File: src/rtl/pes_stream_reverser.sv
// pes_stream_reverser: buffers one frame of up to DEPTH words, delimited by
// s_last, then emits it in reverse arrival order (last word first).
//
// Ports:
//   clk, rst        single clock, synchronous active-high reset
//   s_data/s_valid/s_last/s_ready   input stream (valid/ready)
//   m_data/m_valid/m_last/m_ready   output stream (valid/ready)
//   overflow        one-cycle pulse when a frame is truncated at DEPTH words
module pes_stream_reverser #(
    parameter int unsigned WIDTH = 8,
    parameter int unsigned DEPTH = 16
) (
    input  logic             clk,
    input  logic             rst,
    input  logic [WIDTH-1:0] s_data,
    input  logic             s_valid,
    input  logic             s_last,
    output logic             s_ready,
    output logic [WIDTH-1:0] m_data,
    output logic             m_valid,
    output logic             m_last,
    input  logic             m_ready,
    output logic             overflow
);

    localparam int unsigned AW = $clog2(DEPTH);

    typedef enum logic {
        ST_FILL  = 1'b0,
        ST_DRAIN = 1'b1
    } state_t;

    state_t           r_state;
    logic [AW-1:0]    r_wr_idx;
    logic [AW-1:0]    r_rd_idx;
    logic [WIDTH-1:0] r_m_data;
    logic             r_m_valid;
    logic             r_m_last;
    logic             r_overflow;
    logic [WIDTH-1:0] r_mem [DEPTH];

    logic             w_accept;
    logic             w_full;
    logic             w_frame_end;

    // s_ready is forced low during reset so nothing is accepted on that edge
    assign s_ready     = (r_state == ST_FILL) && !rst;
    assign w_accept    = s_valid && s_ready;
    assign w_full      = (r_wr_idx == AW'(DEPTH - 1));
    assign w_frame_end = s_last || w_full;

    assign m_data   = r_m_data;
    assign m_valid  = r_m_valid;
    assign m_last   = r_m_last;
    assign overflow = r_overflow;

    // Frame buffer; contents are don't-care after reset
    always_ff @(posedge clk) begin
        if (w_accept) begin
            r_mem[r_wr_idx] <= s_data;
        end
    end

    // FSM with registered outputs. The final word of a frame bypasses the
    // buffer so it is presented in the very next cycle; r_rd_idx then points
    // at the next slot to present.
    always_ff @(posedge clk) begin
        if (rst) begin
            r_state    <= ST_FILL;
            r_wr_idx   <= '0;
            r_rd_idx   <= '0;
            r_m_data   <= '0;
            r_m_valid  <= 1'b0;
            r_m_last   <= 1'b0;
            r_overflow <= 1'b0;
        end else begin
            r_overflow <= 1'b0;
            case (r_state)
                ST_FILL: begin
                    if (w_accept) begin
                        if (w_frame_end) begin
                            r_state    <= ST_DRAIN;
                            r_m_valid  <= 1'b1;
                            r_m_data   <= s_data;
                            r_m_last   <= (r_wr_idx == '0);
                            r_rd_idx   <= (r_wr_idx == '0) ? '0 : r_wr_idx - AW'(1);
                            r_overflow <= w_full && !s_last;
                        end else begin
                            r_wr_idx <= r_wr_idx + AW'(1);
                        end
                    end
                end
                ST_DRAIN: begin
                    if (m_ready) begin
                        if (r_m_last) begin
                            r_state   <= ST_FILL;
                            r_m_valid <= 1'b0;
                            r_m_last  <= 1'b0;
                            r_wr_idx  <= '0;
                        end else begin
                            r_m_data <= r_mem[r_rd_idx];
                            r_m_last <= (r_rd_idx == '0);
                            if (r_rd_idx != '0) begin
                                r_rd_idx <= r_rd_idx - AW'(1);
                            end
                        end
                    end
                end
                default: begin
                    r_state <= ST_FILL;
                end
            endcase
        end
    end

endmodule

File: config.mk
export PLATFORM = asap7
export DESIGN_NAME = pes_stream_reverser
export DESIGN_NICKNAME = d
export VERILOG_FILES = /design/src/rtl/pes_stream_reverser.sv
export SDC_FILE = /design/constraint.sdc
export NUM_CORES = 1
export LEC_CHECK = 0
export ABC_AREA = 1
export BUFFER_PORTS_ARGS = -buffer_cell BUFx2_ASAP7_75t_R
export CAP_MARGIN = 10
export CORE_ASPECT_RATIO = 1.1
export CORE_UTILIZATION = 35
export CORNER = WC
export CTS_CLUSTER_SIZE = 10
export DETAILED_ROUTE_END_ITERATION = 10
export GPL_ROUTABILITY_DRIVEN = 0
export GPL_TIMING_DRIVEN = 1
export PLACE_DENSITY = 0.5
export SYNTH_ARGS = -nofsm -noshare
export SYNTH_HDL_FRONTEND = slang
export SYNTH_SLANG_ARGS = --single-unit
File: constraint.sdc
# times in ps, capacitances in fF
create_clock -name clk -period 743 [get_ports clk]
set_input_delay 111.45 -clock clk [delete_from_list [all_inputs] [get_ports clk]]
set_output_delay 111.45 -clock clk [all_outputs]
set_load 0.5 [all_outputs]
* Word-level counts from Yosys, hierarchy flattened
Memories as Yosys holds them, arrays and structs flattened. A register that Yosys moved wholly into a read port is not among the register bits.
Index checks and enable logic that the tools add are counted.
** Storage, ports and cells
- Register bits after elaboration :: 20
- Output and inout bits :: 12
- Latch bits :: 0
- Bits of input ports :: 13
- Memory bits (read-only) :: 0
- Logic and storage cells :: 73
- Memory bits (writable) :: 128
- Memories kept :: 1
** Cells by class
- Multipliers :: 0
- Shift operators :: 0
- $lt $le $gt $ge :: 0
- $add $sub $neg :: 3
- Div/mod/pow operators :: 0
- Equality and inequality tests :: 8
- Reductions and logical operators :: 15
- Bitwise logic cells :: 3
- Muxes and demuxes :: 36
** Memory list
- r_mem :: words 16, bits a word 8, read ports 1, clocked after Yosys merged registers in 1, write ports 1, line 40 : logic [WIDTH-1:0] r_mem [DEPTH];
** Operators by type and width (count)
- two-way mux 4 bit :: 12
- two-way mux 8 bit :: 4
- one-hot mux 4 bit (2 select lines) :: 2
- one-hot mux 8 bit (2 select lines) :: 1
- two-way mux 1 bit :: 14
- AND reduction 4 bit :: 3
- inequality test 2 bit (second input constant) :: 5
- logical NOT 4 bit :: 2
- subtractor 4 x 1 -> 4 bit (second input constant) :: 2
- one-hot mux 1 bit (2 select lines) :: 3
- AND reduction 5 bit :: 1
- adder 4 x 1 -> 4 bit (second input constant) :: 1
- == test 4 bit (second input constant) :: 1
- inequality test 2 x 1 -> 1 bit (second input constant) :: 2
- nonzero test 4 bit :: 1
- OR reduction 4 bit :: 1
- logical AND 1 bit :: 3
- inverter 1 bit :: 3
- AND reduction 3 bit :: 1
- logical NOT 1 bit :: 2
- logical OR 1 bit :: 1

* Logic depth before layout (Yosys ltp)
Gate-level depths: netlist of run 1.
- Word-level depth :: 7
- Gate-level depth with buffers :: 10
- Mapped depth without buffers :: 7

* Worst setup path before layout of run 1
OpenSTA, ideal clock, no wires.
- Path kind :: input to register
- Start :: in rst
- End :: mem r_mem[10][6]
- Cell stages on the path :: 10
- Required time :: 713.1 ps
- Slack :: 328.9 ps
- Path buffers :: 4
- Data arrival time :: 384.2 ps
- Setup time :: 29.9 ps
- Path through :: BUFx12f > INVx6 > AND3x4 > BUFx12f > AND3x4 > AND3x1 > BUFx6f > BUFx12f > NAND2x2 > OAI21x1
** On the way
- Cells in the longest elaborated chain, start to end :: 5
** Ends and longest elaborated chain
- from (decl) :: line 14 : input logic rst,
- logical NOT 1 bit :: line 47 : assign s_ready = (r_state == ST_FILL) && !rst;
- logical AND 1 bit :: line 47
- logical AND 1 bit :: line 48 : assign w_accept = s_valid && s_ready;
- two-way mux 1 bit :: line 59 : if (w_accept) begin
- two-way mux 1 bit (implied by the code) :: line 60 : r_mem[r_wr_idx] <= s_data;
- to (decl) :: line 40
No other way between the ends.

* Final worst setup path of run 1
- Start :: reg r_wr_idx[3]
- End :: reg r_rd_idx[0]
** On the way
- Cells in the longest elaborated chain, start to end :: 5
- Elaborated cells on any way between the ends :: 9
- Classes of those cells :: eq/ne: 2; mux: 4; reduce/logical: 3
** Ends and longest elaborated chain
- from (decl) :: line 34 : logic [AW-1:0] r_wr_idx;
- from (signal assigned) :: line 89 : r_wr_idx <= r_wr_idx + AW'(1);
- logical NOT 4 bit :: line 86 : r_rd_idx <= (r_wr_idx == '0) ? '0 : r_wr_idx - AW'(1);
- two-way mux 4 bit :: line 86
- two-way mux 4 bit :: line 81 : if (w_frame_end) begin
- two-way mux 4 bit :: line 80 : if (w_accept) begin
- one-hot mux 4 bit (2 select lines) :: line 78 : case (r_state)
- to (signal assigned) :: line 86
- to (signal assigned) :: line 104 : r_rd_idx <= r_rd_idx - AW'(1);
- to (decl) :: line 35 : logic [AW-1:0] r_rd_idx;
Parallel ways exist; a longest one is shown, timed or not. The select of a mux whose other input is x is not followed.
A chain may end at the register's enable or synchronous reset.

==> qor.txt, run 1 <==
run status - completed
sequential area share after synthesis - 38.54%
Initial Utilization - 35.32%
PostCTS Resize Cnt - 0
Final Total Pwr - 514.0 uW
r2r worst-path depth - 7
layout cell share with drive strength beyond 1 - 18.03%
final instance area - 120.6 um^2
setup violators final - 0
Hold Crit Class - input port to flop
cts bufs inserted - 17
Net Count, Synth - 905
DR vias - 6945
TritonCTS clock tree - done
clock sink total - 152
Post-Syn Area - 115.0 um^2
P_leak - 1.491 uW
GRT overflow - 0
DRT Wirelength - 2.289 mm
Mapped Cells - 892
width of the chip - 19.28 um
setup tns final - 0 ps
dpl ws - 192.5 ps
die height - 21.01 um
Vias/cell - 6.723
maxcap violations - 0
Ys Warns - 1
ranking of synthesized cells by area - DFFHQNx1 (39%), OAI21x1 (12%), NOR2x1 (10%)
Reg power frac - 44.1%
Pre-antenna DRT Iters - 3
DRT iter0 DRCs - 99
largest net degree at the start of global routing - 46
clk buf depth - 2
antenna cells - 0
switching share of power - 25.36%
fillers - 1586
H-tree Lvls - 4
Arr. time, crit path - 660 ps
WS Path Type - flop to flop
io pins - 25
unrepaired setup endpoints after global routing - false
Core Area - 325.6 um^2
clk_skew - 8.634 ps
I/O Buffers - 24
combinational group share of total power - 15.7%
Slew Limit Fails - 0
setup ws final - 182.1 ps
num rows - 70
HPWL after detailed placement - 1.542 mm
max frequency - 1783 MHz
#FFs+latches synth - 152
slew margin rel. - 14.17%
Power Dens Cells - 4263 nW/um^2
crit share post-route - 75.50%
Worst-path clk slew - 24 ps
Nets - 893
worst vdd ir - 1.520 mV
dominant cell type by area after synthesis - DFFHQNx1
net switching power figure - 130.3 uW
number of global-route vias before repair - 6116
crit-path max FO - 12
DP Area - 114.3 um^2
root buffer cell - BUFx4
Post-DRT Antenna Nets - 0
WHS Path Cells - 3
P_int - 382.1 uW
post-route DRC violation count - 0
Worst-Skew Late Latency - 128 ps
Util after Layout - 37.04%
area of the die - 405.2 um^2
Final Hold Vio Count - 0
count of cell types in the netlist - 32
Layout area overhead - 4.843%
Tightest Pin Transition - 274.7 ps
aggregate global-route resource usage - 7.153%
Synth top area share - 38.54%
Worst setup SP type - flop
WL/cell - 2.216 um
first-pass GRT wire length - 3.479 mm
Data required, critical path - 842 ps
post-layout min period - 560.9 ps
Clk pwr share - 40.2%
Syn Area/Cell - 0.1289 um^2
CP Capture Type - flop
==> timing repair <==
action / 4_1_cts / 5_1_grt
setup buffers: 0 / 0
endpoints found under the hold margin: 0 / 1
hold buffers: 0 / 1
==> per-stage QoR <==
stage | cells | hold slack (ps)
finish | 1033 | 27.59
global route | 1033 | 21.80
CTS | 1032 | 1.216
detailed placement | 1000 | 76.22
global placement | 1000 | 75.50
floorplan | 892 | 72.90
==> critical path, stage by stage, from the launching register on <==
cell and delay, ps:
DFFHQNx1 129, NOR2x1 70, AO21x1 53, NAND2x1 100, NAND2x1 57, NAND2x1 65
OAI21x1 29, AOI21x1 25
==> final cells by class <==
class | instances | area [um^2] | area share (%)
multi-input combinational | 594 | 59.47 | 49.32
sequential | 152 | 44.37 | 36.80
clock buffer | 26 | 5.701 | 4.728
tap | 140 | 4.082 | 3.386
inverter | 77 | 3.528 | 2.926
timing repair buffer | 38 | 2.945 | 2.443
clock inverter | 6 | 0.4811 | 0.3990
==> registers in the layout, summed over array words and instances (netlist names), named ones only <==
name,flops
r_state,1
m_valid,1
r_wr_idx,4
r_mem,128
m_data,8
r_rd_idx,4
m_last,1
overflow,1
==> Yosys cell counts <==
library cell	n
OA21x2	11
AND3x4	3
BUFx3	16
OR4x1	1
OAI22x1	1
INVx6	1
AND2x4	4
INVx2	3
AO21x2	2
DFFHQNx1	152
INVx1	73
AOI211x1	12
BUFx6f	17
BUFx12f	6
BUFx2	28
NOR3x1	1
OR2x2	9
BUFx4f	2
AO21x1	116
OAI21x1	118
OR3x1	4
NOR2x1	133
AOI22x1	8
NOR2x2	2
AND2x2	45
AND3x1	15
NAND2x2	6
AOI21x1	33
NAND2x1	67
AND4x1	1
AOI221x1	1
XOR2x2	1
==> worst paths after layout <==
kind / startpoint / to / slack, ps
min: s_last / overflow / 28
max: r_wr_idx[3] / r_rd_idx[0] / 182
min reg2reg: r_mem[6][7] / r_mem[6][7] / 76
max reg2reg: r_wr_idx[3] / r_rd_idx[0] / 182
==> kinds of logic (layout without fill, tap and decap cells) <==
| kind of cell | Yosys count | count (layout) | synth area share [%] |
|---|---|---|---|
| AO/OA/AOI/OAI | 302 | 302 | 28.44 |
| XOR/XNOR | 1 | 1 | 0.1395 |
| buffers and inverters | 146 | 147 | 9.749 |
| flip-flops | 152 | 152 | 38.54 |
| AND/OR/NAND/NOR | 291 | 291 | 23.14 |
==> metal layers <==
layer	vias up	wire (um)	track usage [%]
M1	2869	-	-
M7	-	0	0
M6	0	0	0
M5	0	37	1.770
M4	35	83	1.533
M2	3867	1075	17.90
M3	174	1093	13.71
==> power groups by stage <==
stage	clock (uW)	sequential [uW]	combinational, uW
6_report	207	227	80.6
5_1_grt	216	228	85.9
4_1_cts	210	227	81.4
3_5_place_dp	0	233	81.1
3_3_place_gp	0	233	81.0
2_1_floorplan	0	231	73.7
==> placed cells by master (no fill, tap or decap) <==
cell type / Yosys / final
DFFHQNx1: 152 / 150
BUFx10: 0 / 17
AO21x1: 116 / 116
AND3x4: 3 / 3
DFFHQNx2: 0 / 1
OAI22x1: 1 / 1
NAND2x2: 6 / 6
BUFx2: 28 / 36
BUFx24: 0 / 4
AOI21x1: 33 / 33
AOI211x1: 12 / 12
DFFHQNx3: 0 / 1
AOI221x1: 1 / 1
NOR3x1: 1 / 1
XOR2x2: 1 / 1
OR3x1: 4 / 4
INVx6: 1 / 2
NAND2x1: 67 / 67
NOR2x1: 133 / 133
AO21x2: 2 / 2
OA21x2: 11 / 11
NOR2x2: 2 / 2
OR2x2: 9 / 9
OR4x1: 1 / 1
AND2x4: 4 / 4
AND3x1: 15 / 15
BUFx6f: 17 / 2
BUFx4: 0 / 1
INVx2: 3 / 4
INVx3: 0 / 6
BUFx4f: 2 / 2
BUFx3: 16 / 2
AND4x1: 1 / 1
AND2x2: 45 / 45
OAI21x1: 118 / 118
INVx1: 73 / 71
AOI22x1: 8 / 8
Power figures use the tool's default switching activity.
==> run 2, diff against run 1 <==
Settings changed: ABC_AREA 1 to 0.
Clock period 743 ps to 555 ps, I/O delays scaled along.
==> run 2 against run 1 <==
Against the previous run: largest power group unchanged; first-iteration DRC count increased by 73%; clock-buffer cell count did not move; synthesized cell count down 6.3%; die area decreased by 5.8%; critical path depth fell by 2; sequential cell count did not move; hold slack worse by 20 ps; critical path type unchanged.
==> qor.txt, run 2 <==
Worst setup SP type - flop (unchanged)
clk_skew - 7.499 ps (was 8.634 ps)
crit-path max FO - 13 (was 12)
I/O Buffers - 24 (unchanged)
DRT iter0 DRCs - 171 (was 99)
Crit. Startpoint - r_wr_idx[0] (was r_wr_idx[3])
Post-DRT Antenna Nets - 0 (unchanged)
Slew Limit Fails - 0 (unchanged)
Commonest cells post-synth - DFFHQNx1 (152), AO21x1 (143), NAND2x1 (89) (was DFFHQNx1 (152), NOR2x1 (133), OAI21x1 (118))
Mapped Cells - 836 (was 892)
io pins - 25 (unchanged)
post-layout min period - 493.3 ps (was 560.9 ps)
setup violators final - 0 (unchanged)
WL/cell - 2.429 um (was 2.216 um)
Post-Syn Area - 107.6 um^2 (was 115.0 um^2)
unrepaired setup endpoints after global routing - false (unchanged)
most frequent cells in the layout - DFFHQNx1 (151), AO21x1 (143), NAND2x1 (89) (was DFFHQNx1 (150), NOR2x1 (133), OAI21x1 (118))
DP Area - 108.3 um^2 (was 114.3 um^2)
Initial Utilization - 35.66% (was 35.32%)
count of cell types in the netlist - 33 (was 32)
antenna cells - 0 (unchanged)
Routed M2 length - 1.021 mm (was 1.075 mm)
Hold Crit Class - input port to flop (unchanged)
Net Count, Synth - 849 (was 905)
Placed Cells - 940 (was 1000)
max reg flops - 128 (unchanged)
aggregate global-route resource usage - 7.722% (was 7.153%)
Layout area overhead - 6.218% (was 4.843%)
Syn Area/Cell - 0.1287 um^2 (was 0.1289 um^2)
Post-synth ARST share - 0% (unchanged)
DR vias - 7038 (was 6945)
TritonCTS clock tree - done (unchanged)
final instance area - 114.3 um^2 (was 120.6 um^2)
CP Capture Type - flop (unchanged)
WS Path Type - flop to flop (unchanged)
WL M3 - 1.156 mm (was 1.093 mm)
r2r worst-path depth - 5 (was 7)
Power Dens Cells - 5776 nW/um^2 (was 4263 nW/um^2)
number of global-route vias before repair - 6416 (was 6116)
cts bufs inserted - 17 (unchanged)
largest net degree at the start of global routing - 28 (was 46)
Tightest Pin Transition - 235.8 ps (was 274.7 ps)
Nets - 839 (was 893)
count leader, synth - DFFHQNx1 (unchanged)
worst r2r src - r_wr_idx[0] (was r_wr_idx[3])
WHS Path Cells - 2 (was 3)
area of the die - 381.7 um^2 (was 405.2 um^2)
first-pass GRT wire length - 3.605 mm (was 3.479 mm)
clk buf depth - 2 (unchanged)
M4 routed WL - 126 um (was 83 um)
P_leak - 1.410 uW (was 1.491 uW)
H-tree Lvls - 4 (unchanged)
root buffer cell - BUFx4 (unchanged)
Top reg by flops - r_mem (unchanged)
num rows - 67 (was 70)
worst hold margin - 7.202 ps (was 27.59 ps)
clock sink total - 152 (unchanged)
fillers - 1453 (was 1586)
Worst-path clk slew - 24 ps (about the same)
Non-Filler Instances - 973 (was 1033)
GRT overflow - 0 (unchanged)
R2R Setup Slk - 62 ps (was 182 ps)
Worst-Skew Late Latency - 126 ps (was 128 ps)
post-route DRC violation count - 0 (unchanged)
dominant cell type by area after synthesis - DFFHQNx1 (unchanged)
run status - completed (unchanged)
ranking of synthesized cells by area - DFFHQNx1 (41%), AO21x1 (12%), NAND2x1 (7.2%) (was DFFHQNx1 (39%), OAI21x1 (12%), NOR2x1 (10%))
worst vdd ir - 2.542 mV (was 1.520 mV)
die height - 20.39 um (was 21.01 um)
postcts setup bufs - 0 (unchanged)
max frequency - 2027 MHz (was 1783 MHz)
dominant synthesized flop cell - DFFHQNx1 (unchanged)
Core Area - 301.9 um^2 (was 325.6 um^2)
Vias/cell - 7.233 (was 6.723)
HPWL after detailed placement - 1.602 mm (was 1.542 mm)
DRT Wirelength - 2.363 mm (was 2.289 mm)
Final Hold Vio Count - 0 (unchanged)
PostCTS Resize Cnt - 0 (unchanged)
Data required, critical path - 670 ps (was 842 ps)
#FFs+latches synth - 152 (unchanged)
Arr. time, crit path - 608 ps (was 660 ps)
layout cell share with drive strength beyond 1 - 29.44% (was 18.03%)
width of the chip - 18.72 um (was 19.28 um)
sequential area share after synthesis - 41.18% (was 38.54%)
crit share post-route - 88.88% (was 75.50%)
Ys Warns - 1 (unchanged)
Pre-antenna DRT Iters - 3 (unchanged)
Synth top area share - 41.18% (was 38.54%)
maxcap violations - 0 (unchanged)
slew margin rel. - 26.31% (was 14.17%)
setup tns final - 0 ps (unchanged)
most common cell after layout, fill and taps aside - DFFHQNx1 (unchanged)
## run 2: cell count changes in the layout (fill, tap and decap cells not counted), moves of 18 or more
| cell | change |
|---|---|
| AO21x1 | +27 |
| OA21x2 | +42 |
| AOI21x1 | -30 |
| OAI21x1 | -114 |
| NAND2x1 | +22 |
| OA211x2 | +51 |
| OR3x1 | +18 |
| NOR2x1 | -48 |
## run 2: layout make-up
| class | instances | area (um^2) | area share [%] |
|---|---|---|---|
| clock buffers | 26 | 5.468 | 4.783 |
| clock inverters | 6 | 0.5103 | 0.4464 |
| inverters | 59 | 2.624 | 2.296 |
| multi-input cells | 553 | 53.98 | 47.21 |
| flip-flops and latches | 152 | 44.35 | 38.80 |
| well taps | 134 | 3.907 | 3.418 |
| repair buffers | 43 | 3.485 | 3.048 |
## run 2: cells by family after synthesis
kind of cell	Yosys count	share of synthesized area, %
compound gates	276	26.81
simple gates	276	23.19
flops	152	41.18
buf+inv	131	8.670
xor+xnor	1	0.1490
## run 2: worst min-delay path by stage
| stage | startpoint | endpoint | slack [ps] |
|---|---|---|---|
| global placement | r_mem[0][1] | r_mem[0][1] | 96 |
| detailed placement | r_mem[2][1] | r_mem[2][1] | 96 |
| floorplan | r_mem[14][5] | r_mem[14][5] | 94 |
| finish | rst | r_wr_idx[3] | 7 |
| CTS | rst | r_wr_idx[3] | 2 |
| global route | rst | r_state | 3 |
## run 2: report_power, final
group | switching (uW) | leakage [uW] | total (uW) | internal [uW]
registers | 13.8 | 0.487 | 299 | 285
logic | 42.2 | 0.801 | 95.4 | 52.4
clock network | 100 | 0.122 | 266 | 165
## run 2: repair_timing
item / in CTS / in global routing
endpoints found under the setup margin: 0 / 0
hold endpoints to repair: 1 / 0
hold buffers: 1 / 0
## run 2: layer usage
metal  GRT usage (%)  part of all wire (%)  vias to the layer above
M7                 0                     0                        -
M3             15.59                    49                      289
M1                 -                     -                     2794
M6                 0                     0                        0
M4             1.772                   5.3                       39
M2             18.08                    43                     3916
M5             2.131                   2.5                        0
## run 2: stage by stage
| step | util [%] | worst slack, ps | total power, uW |
|---|---|---|---|
| after floorplan | - | 135.8 | 389.2 |
| after global placement | 35.87 | 79.89 | 401.5 |
| after detailed placement | 35.87 | 72.95 | 402.3 |
| after CTS | 37.87 | 70.55 | 664.5 |
| after global routing | 37.87 | 44.86 | 678.8 |
| final | 37.87 | 61.69 | 660.3 |
## run 2: worst max-delay path: stages (launching register included)
cell	delay (ps)
DFFHQNx1	136
NOR2x1	68
AOI21x1	78
OAI21x1	86
OA21x2	57
OA211x2	53
==> run 3, diff against run 2 <==
Settings changed: CELL_PAD_IN_SITES_DETAIL_PLACEMENT set to 2, CELL_PAD_IN_SITES_GLOBAL_PLACEMENT set to 2, PLACE_DENSITY 0.5 to 0.69.
Clock period 555 ps to 484 ps, I/O delays scaled along.
==> run 3 against run 2 <==
Against the previous run: design area rose by 1.5%; clock-buffer cell count fell by 1; wire length rose by 7.7%; register-to-register slack got worse by 37 ps; critical path type unchanged.
==> qor.txt, run 3 (same netlist as run 2, synthesis figures left out) <==
number of global-route vias before repair - 7075 (was 6416)
ordered list of cells on the worst path - BUFx2 > AND2x2 > AND4x1 > AND3x1 > BUFx3 > NOR2x1 > AO21x1 (was NOR2x1 > AOI21x1 > OAI21x1 > OA21x2 > OA211x2)
aggregate global-route resource usage - 8.211% (was 7.722%)
WS Path Type - flop to flop (unchanged)
Vias/cell - 7.312 (was 7.233)
first-pass GRT wire length - 3.868 mm (was 3.605 mm)
P_leak - 1.449 uW (was 1.410 uW)
max frequency - 2175 MHz (was 2027 MHz)
setup violators final - 0 (unchanged)
maxcap violations - 0 (unchanged)
worst vdd ir - 2.836 mV (was 2.542 mV)
H-tree Lvls - 4 (unchanged)
run status - completed (unchanged)
CP Capture Type - flop (unchanged)
most frequent cells in the layout - DFFHQNx1 (151), AO21x1 (143), NAND2x1 (89) (unchanged)
Data required, critical path - 600 ps (was 670 ps)
Placed Cells - 953 (was 940)
Post-DRT Antenna Nets - 0 (unchanged)
DRT iter0 DRCs - 146 (was 171)
Layout area overhead - 7.803% (was 6.218%)
post-route DRC violation count - 0 (unchanged)
clock sink total - 152 (unchanged)
crit-path max FO - 16 (was 13)
Worst setup SP type - flop (unchanged)
area of the die - 381.7 um^2 (unchanged)
most common cell after layout, fill and taps aside - DFFHQNx1 (unchanged)
unrepaired setup endpoints after global routing - false (unchanged)
width of the chip - 18.72 um (unchanged)
WP buf/inv - 2 (was 0)
Hold Crit Class - input port to flop (unchanged)
Top reg by flops - r_mem (unchanged)
crit share post-route - 94.98% (was 88.88%)
io pins - 25 (unchanged)
clk_skew - 8.917 ps (was 7.499 ps)
Nets - 853 (was 839)
DR vias - 7217 (was 7038)
Final Hold Vio Count - 0 (unchanged)
Tightest Pin Transition - 206.9 ps (was 235.8 ps)
Worst-Skew Late Latency - 126 ps (about the same)
TritonCTS clock tree - done (unchanged)
Pre-antenna DRT Iters - 4 (was 3)
Non-Filler Instances - 987 (was 973)
layout cell share with drive strength beyond 1 - 30.60% (was 29.44%)
GRT overflow - 0 (unchanged)
post-layout min period - 459.7 ps (was 493.3 ps)
die height - 20.39 um (unchanged)
crit-path max cell delay - 100 ps (was 136 ps)
Arr. time, crit path - 575 ps (was 608 ps)
HPWL after detailed placement - 1.856 mm (was 1.602 mm)
slew margin rel. - 35.33% (was 26.31%)
Crit-path slowest cell - DFFHQNx1 (unchanged)
Worst-path clk slew - 26 ps (was 24 ps)
clk buf depth - 2 (unchanged)
max reg flops - 128 (unchanged)
Power Dens Cells - 6715 nW/um^2 (was 5776 nW/um^2)
antenna cells - 0 (unchanged)
Initial Utilization - 35.66% (unchanged)
Core Area - 301.9 um^2 (unchanged)
fillers - 1727 (was 1453)
Worst path top cell family by delay - simple AND/OR/NAND/NOR gates (was compound AO/OA/AOI/OAI gates)
I/O Buffers - 24 (unchanged)
root buffer cell - BUFx4 (unchanged)
WL/cell - 2.579 um (was 2.429 um)
Register Area - 44.35 um^2 (unchanged)
multi-input logic area - 53.98 um^2 (unchanged)
cts bufs inserted - 17 (unchanged)
setup tns final - 0 ps (unchanged)
PostCTS Resize Cnt - 0 (unchanged)
Slew Limit Fails - 0 (unchanged)
DRT Wirelength - 2.545 mm (was 2.363 mm)
largest net degree at the start of global routing - 34 (was 28)
num rows - 67 (unchanged)
run 3: cell count changes in the layout (fill, tap and decap cells not counted), sizes merged:
cell	previous run	this run
BUF	69	82
CKINVDC	0	1
run 3: final cells by class:
type	instances	share of cell area, %
Clock inverter	7	0.7917
Multi-Input combinational cell	553	46.52
Tap cell	134	3.368
Timing Repair Buffer	57	3.908
Inverter	59	2.262
Clock buffer	25	4.926
Sequential cell	152	38.23
run 3: worst paths after layout:
kind	slack (ps)	cells after the start	startpoint	endpoint
setup / recovery	24	7	r_wr_idx[0]	r_mem[4][6]
hold reg to reg	97	2	r_mem[12][0]	r_mem[12][0]
setup reg to reg	24	7	r_wr_idx[0]	r_mem[4][6]
hold / removal	12	4	s_last	overflow
run 3: what timing repair did:
| item | 4_1_cts | 5_1_grt |
|---|---|---|
| hold endpoints to repair | 2 | 0 |
| hold buffers | 2 | 0 |
| setup buffers | 0 | 0 |
run 3: power by group:
| part | switching, uW | internal, uW |
|---|---|---|
| combinational | 49.2 | 60.4 |
| clock | 121 | 204 |
| sequential | 16.9 | 326 |
run 3: worst reg2reg max path, stage by stage (launching register included):
cell      delay [ps]
DFFHQNx1         100
BUFx2             61
AND2x2            44
AND4x1            67
AND3x1            47
BUFx3             57
NOR2x1            37
AO21x1            37
run 3: through the flow:
step | hold slack, ps | setup WS [ps] | total power [uW] | cell area, um^2 | util, %
finish | 12.42 | 24.28 | 779.1 | 116.0 | 38.44
global route | 5.347 | 14.06 | 799.8 | 116.0 | 38.44
CTS | 8.134 | 30.54 | 784.5 | 116.0 | 38.44
detailed placement | 97.06 | 40.51 | 463.3 | 109.2 | 36.19
global placement | 96.37 | 39.83 | 461.5 | 109.2 | 36.19
floorplan | 85.32 | 64.82 | 446.1 | 107.6 | -
run 3: metal layers:
layer | part of all wire, % | GRT usage [%] | vias up | routed length (um)
M3 | 50 | 17.41 | 213 | 1284
M4 | 4.4 | 1.689 | 35 | 113
M6 | 0 | 0 | 0 | 0
M2 | 43 | 18.75 | 4147 | 1100
M1 | - | - | 2822 | -
M7 | 0 | 0 | - | 0
M5 | 1.8 | 1.863 | 0 | 47
